File: src/rtl/fetch_decode_pkg.sv
// Shared constants and types for the CPU front end: opcodes, instruction field
// positions, fetch/decode FSM states and the decoded-instruction bundle.
package fetch_decode_pkg;

  localparam int INSTR_W = 16;
  localparam int SEL_W   = 3;
  localparam int IMM_W   = 8;

  // Instruction field positions (LSB of each field)
  localparam int OPC_LSB  = 12;
  localparam int RD_LSB   = 9;
  localparam int FLAG_BIT = 8;
  localparam int RA_LSB   = 5;
  localparam int RB_LSB   = 2;
  localparam int IMM_LSB  = 0;

  localparam logic [3:0] OPCODE_ADD    = 4'd0;
  localparam logic [3:0] OPCODE_SUB    = 4'd1;
  localparam logic [3:0] OPCODE_OR     = 4'd2;
  localparam logic [3:0] OPCODE_XOR    = 4'd3;
  localparam logic [3:0] OPCODE_AND    = 4'd4;
  localparam logic [3:0] OPCODE_NOT    = 4'd5;
  localparam logic [3:0] OPCODE_READ   = 4'd6;
  localparam logic [3:0] OPCODE_WRITE  = 4'd7;
  localparam logic [3:0] OPCODE_LOAD   = 4'd8;
  localparam logic [3:0] OPCODE_CMP    = 4'd9;
  localparam logic [3:0] OPCODE_SHL    = 4'd10;
  localparam logic [3:0] OPCODE_SHR    = 4'd11;
  localparam logic [3:0] OPCODE_JUMP   = 4'd12;
  localparam logic [3:0] OPCODE_JUMPEQ = 4'd13;
  localparam logic [3:0] OPCODE_NOP    = 4'd14;
  localparam logic [3:0] OPCODE_RSVD   = 4'd15;

  typedef enum logic [2:0] {
    ST_IDLE, ST_FETCH, ST_DECODE, ST_EXEC, ST_WB, ST_HALT
  } state_t;

  typedef struct packed {
    logic [4:0]         alu_op;
    logic [INSTR_W-1:0] data_imm;
    logic               data_d_we;
    logic [SEL_W-1:0]   sel_d;
    logic [SEL_W-1:0]   sel_a;
    logic [SEL_W-1:0]   sel_b;
    logic               is_illegal;
  } dec_t;

  // Stores, jumps, the NOP slot and the reserved opcode leave rD untouched.
  function automatic logic writes_rd(input logic [3:0] opc);
    case (opc)
      OPCODE_ADD, OPCODE_SUB, OPCODE_OR, OPCODE_XOR, OPCODE_AND, OPCODE_NOT,
      OPCODE_READ, OPCODE_LOAD, OPCODE_CMP, OPCODE_SHL, OPCODE_SHR:
        writes_rd = 1'b1;
      OPCODE_WRITE, OPCODE_JUMP, OPCODE_JUMPEQ, OPCODE_NOP, OPCODE_RSVD:
        writes_rd = 1'b0;
      default:
        writes_rd = 1'b0;
    endcase
  endfunction

endpackage

File: src/rtl/fetch_decode_if.sv
// Instruction-memory req/ack port between the fetch stage (master) and memory.
interface fetch_decode_if;
  import fetch_decode_pkg::*;

  logic               req;
  logic [INSTR_W-1:0] addr;
  logic               ack;
  logic [INSTR_W-1:0] data;

  modport master (output req, addr, input ack, data);
  modport slave  (input req, addr, output ack, data);
endinterface

File: src/rtl/fetch_decode_decode.sv
// Combinational instruction decoder: one 16-bit word into ALU control fields,
// register selects and an illegal-opcode flag.
module instr_decode
  import fetch_decode_pkg::*;
(
  input  logic [INSTR_W-1:0] instr,
  output dec_t               dec
);

  logic [3:0]       opc;
  logic [IMM_W-1:0] imm;

  assign opc = instr[OPC_LSB +: 4];
  assign imm = instr[IMM_LSB +: IMM_W];

  always_comb begin
    dec            = '0;
    dec.alu_op     = {opc, instr[FLAG_BIT]};
    dec.data_imm   = {imm, imm};
    dec.data_d_we  = writes_rd(opc);
    dec.sel_d      = instr[RD_LSB +: SEL_W];
    dec.sel_a      = instr[RA_LSB +: SEL_W];
    dec.sel_b      = instr[RB_LSB +: SEL_W];
    dec.is_illegal = (opc == OPCODE_RSVD);
  end

endmodule

File: src/rtl/fetch_decode.sv
// CPU front end: fetch over req/ack, decode, then sequence ALU enable and
// write-back / PC-advance strobes. Sticky illegal and bus_error park in HALT.
module fetch_decode
  import fetch_decode_pkg::*;
#(
  parameter int FETCH_TIMEOUT = 255
)(
  input  logic               clk,
  input  logic               reset,
  input  logic               run,
  input  logic               stall,
  input  logic [INSTR_W-1:0] pc,
  fetch_decode_if.master     imem,
  output logic               alu_en,
  output logic [4:0]         alu_op,
  output logic [INSTR_W-1:0] data_imm,
  output logic               data_d_we,
  output logic [SEL_W-1:0]   sel_d,
  output logic [SEL_W-1:0]   sel_a,
  output logic [SEL_W-1:0]   sel_b,
  output logic               wb_en,
  output logic               pc_advance,
  output logic               illegal,
  output logic               bus_error
);

  localparam int             CNT_W    = (FETCH_TIMEOUT > 1) ? $clog2(FETCH_TIMEOUT + 1) : 1;
  localparam bit             TO_EN    = (FETCH_TIMEOUT != 0);
  localparam logic [CNT_W-1:0] CNT_LAST = CNT_W'(FETCH_TIMEOUT - 1);

  state_t             state;
  logic [INSTR_W-1:0] ir;
  logic [INSTR_W-1:0] addr_q;
  logic [CNT_W-1:0]   cnt;
  logic               req_q;
  logic               ack_pend;
  logic               fetch_first;
  dec_t               dec;

  instr_decode u_dec (.instr(ir), .dec(dec));

  // pc moves on the very edge that leaves WB, so the fetch address follows pc
  // through the first FETCH cycle and is held from the next edge on.
  assign imem.addr = fetch_first ? pc : addr_q;
  assign imem.req  = req_q;

  always_ff @(posedge clk or posedge reset) begin
    if (reset) begin
      state       <= ST_IDLE;
      ir          <= '0;
      addr_q      <= '0;
      cnt         <= '0;
      req_q       <= 1'b0;
      ack_pend    <= 1'b0;
      fetch_first <= 1'b0;
      alu_en      <= 1'b0;
      alu_op      <= '0;
      data_imm    <= '0;
      data_d_we   <= 1'b0;
      sel_d       <= '0;
      sel_a       <= '0;
      sel_b       <= '0;
      wb_en       <= 1'b0;
      pc_advance  <= 1'b0;
      illegal     <= 1'b0;
      bus_error   <= 1'b0;
    end else if (stall) begin
      // Everything freezes, but a memory ack is one-shot and must not be lost.
      if (state == ST_FETCH && imem.ack && !ack_pend) begin
        ir       <= imem.data;
        ack_pend <= 1'b1;
      end
    end else begin
      alu_en     <= 1'b0;
      wb_en      <= 1'b0;
      pc_advance <= 1'b0;
      case (state)
        ST_IDLE: begin
          if (run) begin
            state       <= ST_FETCH;
            req_q       <= 1'b1;
            fetch_first <= 1'b1;
          end
        end
        ST_FETCH: begin
          if (fetch_first) begin
            addr_q      <= pc;
            fetch_first <= 1'b0;
          end
          if (imem.ack || ack_pend) begin
            if (!ack_pend) ir <= imem.data;
            ack_pend <= 1'b0;
            req_q    <= 1'b0;
            cnt      <= '0;
            state    <= ST_DECODE;
          end else if (TO_EN && cnt == CNT_LAST) begin
            bus_error <= 1'b1;
            req_q     <= 1'b0;
            cnt       <= '0;
            state     <= ST_HALT;
          end else begin
            cnt <= cnt + CNT_W'(1);
          end
        end
        ST_DECODE: begin
          alu_op    <= dec.alu_op;
          data_imm  <= dec.data_imm;
          data_d_we <= dec.data_d_we;
          sel_d     <= dec.sel_d;
          sel_a     <= dec.sel_a;
          sel_b     <= dec.sel_b;
          if (dec.is_illegal) begin
            illegal <= 1'b1;
            state   <= ST_HALT;
          end else begin
            alu_en  <= 1'b1;
            state   <= ST_EXEC;
          end
        end
        ST_EXEC: begin
          wb_en      <= 1'b1;
          pc_advance <= 1'b1;
          state      <= ST_WB;
        end
        ST_WB: begin
          if (run) begin
            state       <= ST_FETCH;
            req_q       <= 1'b1;
            fetch_first <= 1'b1;
          end else begin
            state       <= ST_IDLE;
          end
        end
        ST_HALT: ;
        default: state <= ST_IDLE;
      endcase
    end
  end

endmodule
File: src/flat_wrapper.sv
// flat-port wrapper written by rule: the top's interface ports become plain ports
module fetch_decode_flat import fetch_decode_pkg::*;
#(
  parameter int FETCH_TIMEOUT = 255
)
  (clk, reset, run, stall, pc, alu_en, alu_op, data_imm, data_d_we, sel_d, sel_a, sel_b, wb_en, pc_advance, illegal, bus_error, imem_req, imem_addr, imem_ack, imem_data);
  fetch_decode_if imem_i ();
  input  logic clk;
  input  logic reset;
  input  logic run;
  input  logic stall;
  input  logic [INSTR_W-1:0] pc;
  output logic alu_en;
  output logic [4:0] alu_op;
  output logic [INSTR_W-1:0] data_imm;
  output logic data_d_we;
  output logic [SEL_W-1:0] sel_d;
  output logic [SEL_W-1:0] sel_a;
  output logic [SEL_W-1:0] sel_b;
  output logic wb_en;
  output logic pc_advance;
  output logic illegal;
  output logic bus_error;
  output wire logic [$bits(imem_i.req)-1:0] imem_req;
  output wire logic [$bits(imem_i.addr)-1:0] imem_addr;
  input wire logic [$bits(imem_i.ack)-1:0] imem_ack;
  input wire logic [$bits(imem_i.data)-1:0] imem_data;
  assign imem_req = imem_i.req;
  assign imem_addr = imem_i.addr;
  assign imem_i.ack = imem_ack;
  assign imem_i.data = imem_data;
  fetch_decode #(.FETCH_TIMEOUT(FETCH_TIMEOUT)) u_core (.clk(clk), .reset(reset), .run(run), .stall(stall), .pc(pc), .imem(imem_i), .alu_en(alu_en), .alu_op(alu_op), .data_imm(data_imm), .data_d_we(data_d_we), .sel_d(sel_d), .sel_a(sel_a), .sel_b(sel_b), .wb_en(wb_en), .pc_advance(pc_advance), .illegal(illegal), .bus_error(bus_error));
endmodule
File: config.mk
export PLATFORM = asap7
export DESIGN_NAME = fetch_decode_flat
export DESIGN_NICKNAME = d
export VERILOG_FILES = /design/src/rtl/fetch_decode_pkg.sv /design/src/rtl/fetch_decode_if.sv /design/src/rtl/fetch_decode_decode.sv /design/src/rtl/fetch_decode.sv /design/src/flat_wrapper.sv
export SDC_FILE = /design/constraint.sdc
export NUM_CORES = 1
export LEC_CHECK = 0
export CORE_ASPECT_RATIO = 0.5
export CORE_UTILIZATION = 55
export CORNER = TC
export CTS_CLUSTER_SIZE = 28
export DETAILED_ROUTE_END_ITERATION = 7
export DONT_BUFFER_PORTS = 1
export PLACE_DENSITY_LB_ADDON = 0.08
export SLEW_MARGIN = 20
export SYNTH_ARGS = -nofsm -noshare
export SYNTH_HDL_FRONTEND = slang
export SYNTH_SLANG_ARGS = --single-unit
File: constraint.sdc
# times in ps, capacitances in fF
create_clock -name clk -period 350 [get_ports clk]
set_input_delay 70 -clock clk [delete_from_list [all_inputs] [get_ports clk]]
set_output_delay 70 -clock clk [all_outputs]
set_load 1 [all_outputs]
==> results of run 1 <==
## where the power goes
group / internal, mW / switching (mW)
logic: 0.189 / 0.213
registers: 0.357 / 0.0757
clock network: 0.0765 / 0.0797
## layout make-up
class,count,area (um^2),area share
tie,67,2.931,0.05545
clock buffer,12,1.400,0.02648
inverter,31,1.385,0.02621
multi-input combinational,196,19.36,0.3663
clock inverter,3,0.2479,0.004690
sequential,67,25.40,0.4806
timing repair buffer,7,0.7290,0.01379
tap,48,1.400,0.02648
## critical path, stage by stage (launching register included)
cell	delay [ps]
DFFASRHQNx1	69
INVx1	35
BUFx6f	43
NAND2x1	26
OAI21x1	18
## cells in the mapped netlist (2+ instances only)
master / n
NAND2x1: 71
DFFASRHQNx1: 67
OA21x2: 55
INVx1: 30
BUFx2: 29
OAI21x1: 21
AND2x2: 6
OR3x1: 6
OR4x1: 6
AND3x1: 4
AND4x1: 3
AO21x1: 3
BUFx3: 3
NOR2x1: 3
OR2x2: 3
OR5x1: 3
XOR2x2: 3
AO22x1: 2
OA22x2: 2
## worst paths after layout
path	slack, ps	to	start	cells past startpoint
worst min-delay path	10	u_core.wb_en	stall	1
min in group asynchronous	21	u_core.alu_op[4]	reset	1
worst max register to register	39	u_core.ir[11]	u_core.state[1]	6
worst min register to register	55	u_core.bus_error	u_core.bus_error	1
worst max-delay path	21	imem_addr[7]	u_core.fetch_first	4
max in group asynchronous	233	u_core.ir[4]	reset	2
## state kept, by name (all words and copies together), names as in the netlist, 3 cells and up
name and flops:
u_core.data_imm 8, u_core.alu_op 5, u_core.ir 16, u_core.sel_d 3
u_core.addr_q 16, u_core.state 3, u_core.cnt 8
## layer usage
| metal | up-vias | global-route usage | part of all wire |
|---|---|---|---|
| M7 | - | 0 | 0 |
| M6 | 0 | 0 | 0 |
| M5 | 0 | 0.03068 | 0.048 |
| M4 | 54 | 0.06007 | 0.16 |
| M3 | 220 | 0.1353 | 0.44 |
| M2 | 1611 | 0.1729 | 0.35 |
| M1 | 1087 | - | - |
## logic make-up after synthesis
family	Yosys count
xor gates and xnor gates	3
AOI/OAI and AO/OA	86
buffers and inverters	64
DFF	67
and+or+nand+nor	107
other	1
==> results_dict.tcl, run 1 <==
set metrics [dict create \
    m4_length_um 136 \
    worstSetupPathType "register to primary output" \
    period_share 0.9396 \
    synth_largest_area_cell "DFFASRHQNx1" \
    final_cell_mix "NAND2x1 (71), DFFASRHQNx1 (67), TIEHIx1 (67), OA21x2 (55), INVx1 (29)" \
    numCtsBuffers 9 \
    grt_max_degree 36 \
    drv_cap 0 \
    clock_latency_ps 62 \
    ys_seq_area_frac 0.5216 \
    ir_drop_v 0.004068 \
    synth-async-reset-ratio 1.000 \
    antenna_cells 0 \
    synth.distinct_cells 27 \
    initial_core_util 0.5680 \
    cts_tree "built" \
    drt_iter0_drc 84 \
    synthesis.area_um2 48.70 \
    final_util 0.6165 \
    synth_ff_type "DFFASRHQNx1" \
    via_count 2972 \
    total_power_mw 0.9918 \
    clock-sinks 67 \
    m3WireLength_um 361 \
    critPathLaunchType "register" \
    min_path_type "input port to register" \
    synth_simple_gate_area_frac 0.1985 \
    wirelength_um 828 \
    path_max_fanout 26 \
    drcViolationCount 0 \
    dpl_cell_area_um2 51.21 \
    layout.nets 416 \
    antenna_left 0 \
    routabilityCongestion 0.5670 \
    synth_warnings 1 \
    fp.dieW_um 15.31 \
    cts_repair_resize_count 0 \
    hold_slack_ps 9.899 \
    post-cts-setup-buffer-count 0 \
    dieArea_um2 132.5 \
    critPathCaptureType "primary output" \
    crit_arrival_ps 259 \
    place_inst 416 \
    layout_setup_ws_ps 21.13 \
    clk_pin_slew_worst_paths_ps 22 \
    overflow 0 \
    syn_avg_cell_area_um2 0.1485 \
    synthTopCellsByArea "DFFASRHQNx1 (52%), NAND2x1 (13%), OA21x2 (12%)" \
    rsz0062_at_grt "no" \
    die_height_um 8.654 \
    synth_top_cell_area_share 0.5216 \
    synth_comb_area_leader "simple AND/OR/NAND/NOR gates" \
    core_area_um2 85.73 \
    power_density_nw_per_um2 18770 \
    tightest_slew_ps 157.1 \
    synthAdderAreaFrac 0 \
    grt_usage 0.07981 \
    status "finished, final reports clean" \
    synth.ff_latch_count 67 \
    filler_cell_count 457 \
    setup_viol 0 \
    synth_compound_area_frac 0.1892 \
    dp_hpwl_um 598.3 \
    rows 24 \
    grt_pass1_wl_um 1339 \
    io_buffers 0 \
    clockBufferDepth 2 \
    tns_ps 0 \
    power_leakage_nw 33.73 \
    viasPerCell 6.896 \
    clock_skew_ps 3.701 \
    final_cells 431 \
    fmax_mhz 3041 \
    drt-m2-wl_um 288 \
    synthCells 328 \
    clock-root-buffer "BUFx4" \
    final_common_cell "NAND2x1" \
    cts_hold_buf 0 \
    crit_required_ps 280 \
    area_growth_pct 8.533 \
    slew_headroom 0.5091 \
    preCtsSetupSlack_ps 43.68 \
    synth-xor-area-share 0.009880 \
    htree_num_levels 3 \
    first_pass_iters 4 \
    layout-drive-gt1-share 0.2507 \
    num_io_pins 90 \
    grt_pass1_vias 2798 \
    post-route-min-period_ps 328.9 \
    fin_area_um2 52.85 \
    post_drt_wl_per_cell_um 1.921 \
    hold_violations 0 \
    maxSlewViolCount 0 \
]
No activity file was read; power rests on OpenSTA's default activity.
==> run 2: changes to the inputs <==
--- a/config.mk
+++ b/config.mk
@@ -5,8 +5,10 @@
 export SDC_FILE = /design/constraint.sdc
 export NUM_CORES = 1
 export LEC_CHECK = 0
+export CELL_PAD_IN_SITES_DETAIL_PLACEMENT = 1
+export CELL_PAD_IN_SITES_GLOBAL_PLACEMENT = 2
 export CORE_ASPECT_RATIO = 0.5
-export CORE_UTILIZATION = 55
+export CORE_UTILIZATION = 41
 export CORNER = TC
 export CTS_CLUSTER_SIZE = 28
 export DETAILED_ROUTE_END_ITERATION = 7
==> run 2 against run 1 <==
Non-clock buffer count is 1 lower. Critical path depth did not move. Power grew 0.51%. Via count down 0.54%. Wire length up 7.4%. Final cell count grew 1.9%. Fmax is 2.4% lower. Register-to-register slack worse by 3 ps. Sequential power is essentially flat. Critical endpoint unchanged. Die area rose by 28%. Highest routed layer unchanged.
==> results_dict.tcl, run 2 (synthesis gave the netlist of run 1 again) <==
set metrics [dict create \
    status "finished, final reports clean" \
    layout_setup_ws_ps 13.06 \
    routabilityCongestion 0.5418 \
    period_share 0.9627 \
    preCtsSetupSlack_ps 43.25 \
    critPathLaunchType "register" \
    clock_latency_ps 63 \
    hold_violations 0 \
    path_max_fanout 26 \
    cts_tree "built" \
    layout.nets 415 \
    antenna_left 0 \
    cts_hold_buf 0 \
    hold_slack_ps 10.36 \
    clock_skew_ps 3.941 \
    setup_viol 0 \
    io_buffers 0 \
    crit_required_ps 280 \
    grt_pass1_vias 2815 \
    place_inst 423 \
    ir_drop_v 0.003959 \
    slew_headroom 0.6615 \
    final_cells 439 \
    power_density_nw_per_um2 18740 \
    crit_arrival_ps 267 \
    fmax_mhz 2968 \
    clk_pin_slew_worst_paths_ps 24 \
    layout-drive-gt1-share 0.2507 \
    fp.dieW_um 17.41 \
    tightest_slew_ps 108.3 \
    final_cell_mix "NAND2x1 (71), DFFASRHQNx1 (67), TIEHIx1 (67), OA21x2 (55), INVx1 (29)" \
    filler_cell_count 704 \
    power_leakage_nw 33.99 \
    overflow 0 \
    clock-root-buffer "BUFx4" \
    total_power_mw 0.9969 \
    drt_iter0_drc 47 \
    post_drt_wl_per_cell_um 2.025 \
    first_pass_iters 3 \
    r2r_slack_ps 36 \
    tns_ps 0 \
    grt_max_degree 68 \
    critPathCaptureType "primary output" \
    grt_pass1_wl_um 1425 \
    initial_core_util 0.4200 \
    worstSetupPathType "register to primary output" \
    antenna_cells 0 \
    min_path_type "input port to register" \
    cts_repair_resize_count 0 \
    clock-sinks 67 \
    die_height_um 9.706 \
    multi_input_comb_area_um2 19.36 \
    num_io_pins 90 \
    viasPerCell 6.733 \
    via_count 2956 \
    reg_top3 "u_core.addr_q: 16 flops, u_core.ir: 16 flops" \
    rows 28 \
    wirelength_um 889 \
    final_common_cell "NAND2x1" \
    core_area_um2 115.9 \
    post-cts-setup-buffer-count 0 \
    clockBufferDepth 2 \
    dp_hpwl_um 622.7 \
    htree_num_levels 3 \
    rsz0062_at_grt "no" \
    area_growth_pct 9.222 \
    maxSlewViolCount 0 \
    post-route-min-period_ps 336.9 \
    dieArea_um2 169.0 \
    regArea_um2 25.40 \
    grt_usage 0.06629 \
    numCtsBuffers 9 \
    drcViolationCount 0 \
    drv_cap 0 \
]
-- run 2: power breakdown --
| group | leakage, nW | switching [mW] | internal [mW] |
|---|---|---|---|
| registers | 12.3 | 0.0768 | 0.357 |
| logic | 19.5 | 0.211 | 0.189 |
| clock network | 2.11 | 0.0880 | 0.0744 |
| total | 34.0 | 0.376 | 0.621 |
-- run 2: worst max-delay path: stages, from the launching register on --
cell and delay, ps:
DFFASRHQNx1 71, INVx1 36, BUFx6f 42, NAND2x1 28, OAI21x1 20
-- run 2: stage by stage --
stage          instance area, um^2  utilization
4_1_cts                      53.19       0.4588
3_5_place_dp                 51.47       0.4439
3_3_place_gp                 51.47       0.4439
6_report                     53.19       0.4588
2_1_floorplan                51.58            -
5_1_grt                      53.19       0.4588
-- run 2: final timing paths --
check,startpoint,end,cells after the start
min reg2reg,u_core.illegal,u_core.illegal,1
max,u_core.fetch_first,imem_addr[7],4
min,imem_data[7],u_core.ir[7],1
max in group asynchronous,reset,u_core.addr_q[9],2
max reg2reg,u_core.state[1],u_core.ir[4],6
min in group asynchronous,reset,u_core.alu_op[2],2
-- run 2: final cells by class --
cell class	instances	share of cell area
timing repair buffer	6	0.01425
tap	56	0.03070
clock buffer	11	0.02440
tie	67	0.05510
inverter	31	0.02604
sequential	67	0.4775
clock inverter	5	0.007950
multi-input combinational	196	0.3640
-- run 2: per-layer routing --
| metal | GRT usage | wire [um] | vias to the layer above |
|---|---|---|---|
| M1 | - | - | 1086 |
| M2 | 0.1421 | 352 | 1668 |
| M3 | 0.1171 | 387 | 148 |
| M4 | 0.04424 | 101 | 54 |
| M5 | 0.02586 | 47 | 0 |
| M6 | 0 | 0 | 0 |
| M7 | 0 | 0 | - |
==> run 3: changes to the inputs <==
--- a/config.mk
+++ b/config.mk
@@ -8,7 +8,7 @@
 export CELL_PAD_IN_SITES_DETAIL_PLACEMENT = 1
 export CELL_PAD_IN_SITES_GLOBAL_PLACEMENT = 2
 export CORE_ASPECT_RATIO = 0.5
-export CORE_UTILIZATION = 41
+export CORE_UTILIZATION = 42
 export CORNER = TC
 export CTS_CLUSTER_SIZE = 28
 export DETAILED_ROUTE_END_ITERATION = 7
@@ -17,4 +17,6 @@
 export SLEW_MARGIN = 20
 export SYNTH_ARGS = -nofsm -noshare
 export SYNTH_HDL_FRONTEND = slang
+export SYNTH_HIERARCHICAL = 1
+export SYNTH_MINIMUM_KEEP_SIZE = 0
 export SYNTH_SLANG_ARGS = --single-unit
==> run 3 against run 2 <==
Worst setup slack improved by 12 ps. Clock power rose by 10%. Sequential cell count rose by 14. Combinational power rose by 24%. Final cell count rose by 20%. Final area rose by 18%. Area after synthesis rose by 21%. Critical endpoint is now imem_addr[6].
==> results_dict.tcl, run 3 <==
set metrics [dict create \
    synthesis.area_um2 58.79 \
    clock_latency_ps 63 \
    preCtsSetupSlack_ps 49.27 \
    switchingPower_mw 0.4440 \
    die_height_um 10.37 \
    layout_setup_ws_ps 24.98 \
    io_buffers 0 \
    synth.distinct_cells 29 \
    synthTopCellsByCount "NAND2x1 (85), DFFASRHQNx1 (81), OA21x2 (66)" \
    htree_num_levels 3 \
    drv_cap 0 \
    initial_core_util 0.4350 \
    dp_hpwl_um 749.3 \
    syn_avg_cell_area_um2 0.1420 \
    crit_arrival_ps 255 \
    final_common_cell "NAND2x1" \
    clockBufferDepth 2 \
    cts_hold_buf 0 \
    ys_seq_area_frac 0.5223 \
    layout.nets 499 \
    drt_iter0_drc 65 \
    tightest_slew_ps 145.2 \
    synth_top_cell_area_share 0.5223 \
    synth_warnings 34 \
    synth_ff_type "DFFASRHQNx1" \
    via_count 3405 \
    grt_usage 0.06693 \
    total_power_mw 1.233 \
    first_pass_iters 5 \
    reg_top3 "u_core/addr_q: 16 flops, u_core/data_imm: 16 flops, u_core/ir: 16 flops" \
    dieArea_um2 194.2 \
    wirelength_um 1025 \
    drcViolationCount 0 \
    grt_pass1_vias 3409 \
    antenna_cells 0 \
    ir_drop_v 0.005723 \
    path_max_fanout 24 \
    min_path_type "input port to register" \
    worstSetupPathType "register to primary output" \
    period_share 0.9286 \
    post_drt_wl_per_cell_um 1.945 \
    synthTopCellsByArea "DFFASRHQNx1 (52%), NAND2x1 (13%), OA21x2 (11%)" \
    synth-async-reset-ratio 1.000 \
    num_io_pins 90 \
    area_growth_pct 6.919 \
    overflow 0 \
    routabilityCongestion 0.5245 \
    clock-sinks 81 \
    critPathLaunchType "register" \
    core_area_um2 135.2 \
    rows 30 \
    cts_tree "built" \
    viasPerCell 6.461 \
    cts_repair_resize_count 0 \
    final_cell_mix "NAND2x1 (85), DFFASRHQNx1 (81), TIEHIx1 (81), OA21x2 (66), INVx1 (60)" \
    maxSlewViolCount 0 \
    fp.dieW_um 18.73 \
    critPathCaptureType "primary output" \
    status "finished, final reports clean" \
    antenna_left 0 \
    synth_largest_area_cell "DFFASRHQNx1" \
    post-cts-setup-buffer-count 0 \
    clock-root-buffer "BUFx4" \
    synthCells 414 \
    setup_viol 0 \
    rsz0062_at_grt "no" \
    power_density_nw_per_um2 19620 \
    post-route-min-period_ps 325.0 \
    swShare 0.3601 \
    grt_max_degree 65 \
    crit_required_ps 280 \
    grt_pass1_wl_um 1667 \
    clock_power_share 0.145 \
    yosysMostFrequentCell "NAND2x1" \
    filler_cell_count 866 \
    tns_ps 0 \
    layout-drive-gt1-share 0.2270 \
    power_frac_comb 0.402 \
    power_frac_seq 0.453 \
    synth.ff_latch_count 81 \
    p_int_mw 0.7890 \
    hold_violations 0 \
    clock_skew_ps 4.013 \
    r2r_slack_ps 50 \
    slew_headroom 0.5463 \
    numCtsBuffers 9 \
    clk_pin_slew_worst_paths_ps 25 \
    power_leakage_nw 39.59 \
    fmax_mhz 3077 \
]
## run 3: stage by stage
| stage | util | instance area (um^2) | hold slack [ps] | instances |
|---|---|---|---|---|
| 3_5_place_dp | 0.4515 | 61.02 | 56.37 | 511 |
| 4_1_cts | 0.4649 | 62.84 | 6.537 | 527 |
| 5_1_grt | 0.4650 | 62.85 | 4.745 | 527 |
| 6_report | 0.4650 | 62.85 | 8.781 | 527 |
| 3_3_place_gp | 0.4515 | 61.02 | 55.49 | 511 |
| 2_1_floorplan | - | 62.29 | 53.54 | 494 |
## run 3: cell type report
| type | count | area (um^2) | area share |
|---|---|---|---|
| Multi-Input combinational cell | 219 | 21.37 | 0.3401 |
| Timing Repair Buffer | 7 | 0.8456 | 0.01345 |
| Sequential cell | 81 | 30.71 | 0.4885 |
| Tie cell | 81 | 3.543 | 0.05637 |
| Clock inverter | 3 | 0.2479 | 0.003943 |
| Clock buffer | 13 | 1.575 | 0.02505 |
| Tap cell | 60 | 1.750 | 0.02784 |
| Inverter | 63 | 2.814 | 0.04477 |
## run 3: path summary, 6_finish.rpt
path,startpoint,to,depth (start not counted)
max,u_core/fetch_first,imem_addr[6],4
min,stall,u_core/pc_advance,1
max reg2reg,u_core/state[2],u_core/cnt[5],5
min reg2reg,u_core/illegal,u_core/illegal,1
max in group asynchronous,reset,u_core/data_imm[6],2
min in group asynchronous,reset,u_core/ir[10],1
## run 3: logic make-up (layout without fill, tap and decap cells)
logic type | Yosys count | count (layout) | synth area share
DFF | 81 | 81 | 0.5223
AOI/OAI and AO/OA | 97 | 97 | 0.1729
buffers and inverters | 113 | 86 | 0.1133
other | 1 | 81 | 0.0007440
xor gates and xnor gates | 3 | 3 | 0.008185
and+or+nand+nor | 119 | 119 | 0.1825
## run 3: critical path, stage by stage, from the launching register on
cell	delay [ps]
DFFASRHQNx1	72
INVx2	29
BUFx6f	37
NAND2x1	26
OAI21x1	18
## run 3: power groups by stage
stage / clock network [mW] / logic [mW] / registers [mW]
floorplan: 0 / 0.509 / 0.554
global placement: 0 / 0.492 / 0.565
detailed placement: 0 / 0.501 / 0.568
CTS: 0.184 / 0.503 / 0.560
global route: 0.191 / 0.528 / 0.568
finish: 0.179 / 0.496 / 0.558
## run 3: metal layers
metal | vias to the layer above | global-route usage | routed length [um] | share of wire
M3 | 160 | 0.1285 | 491 | 0.48
M2 | 1896 | 0.1383 | 373 | 0.36
M5 | 0 | 0.02774 | 59 | 0.058
M6 | 0 | 0 | 0 | 0
M4 | 62 | 0.03626 | 99 | 0.097
M1 | 1287 | - | - | -
M7 | - | 0 | 0 | 0
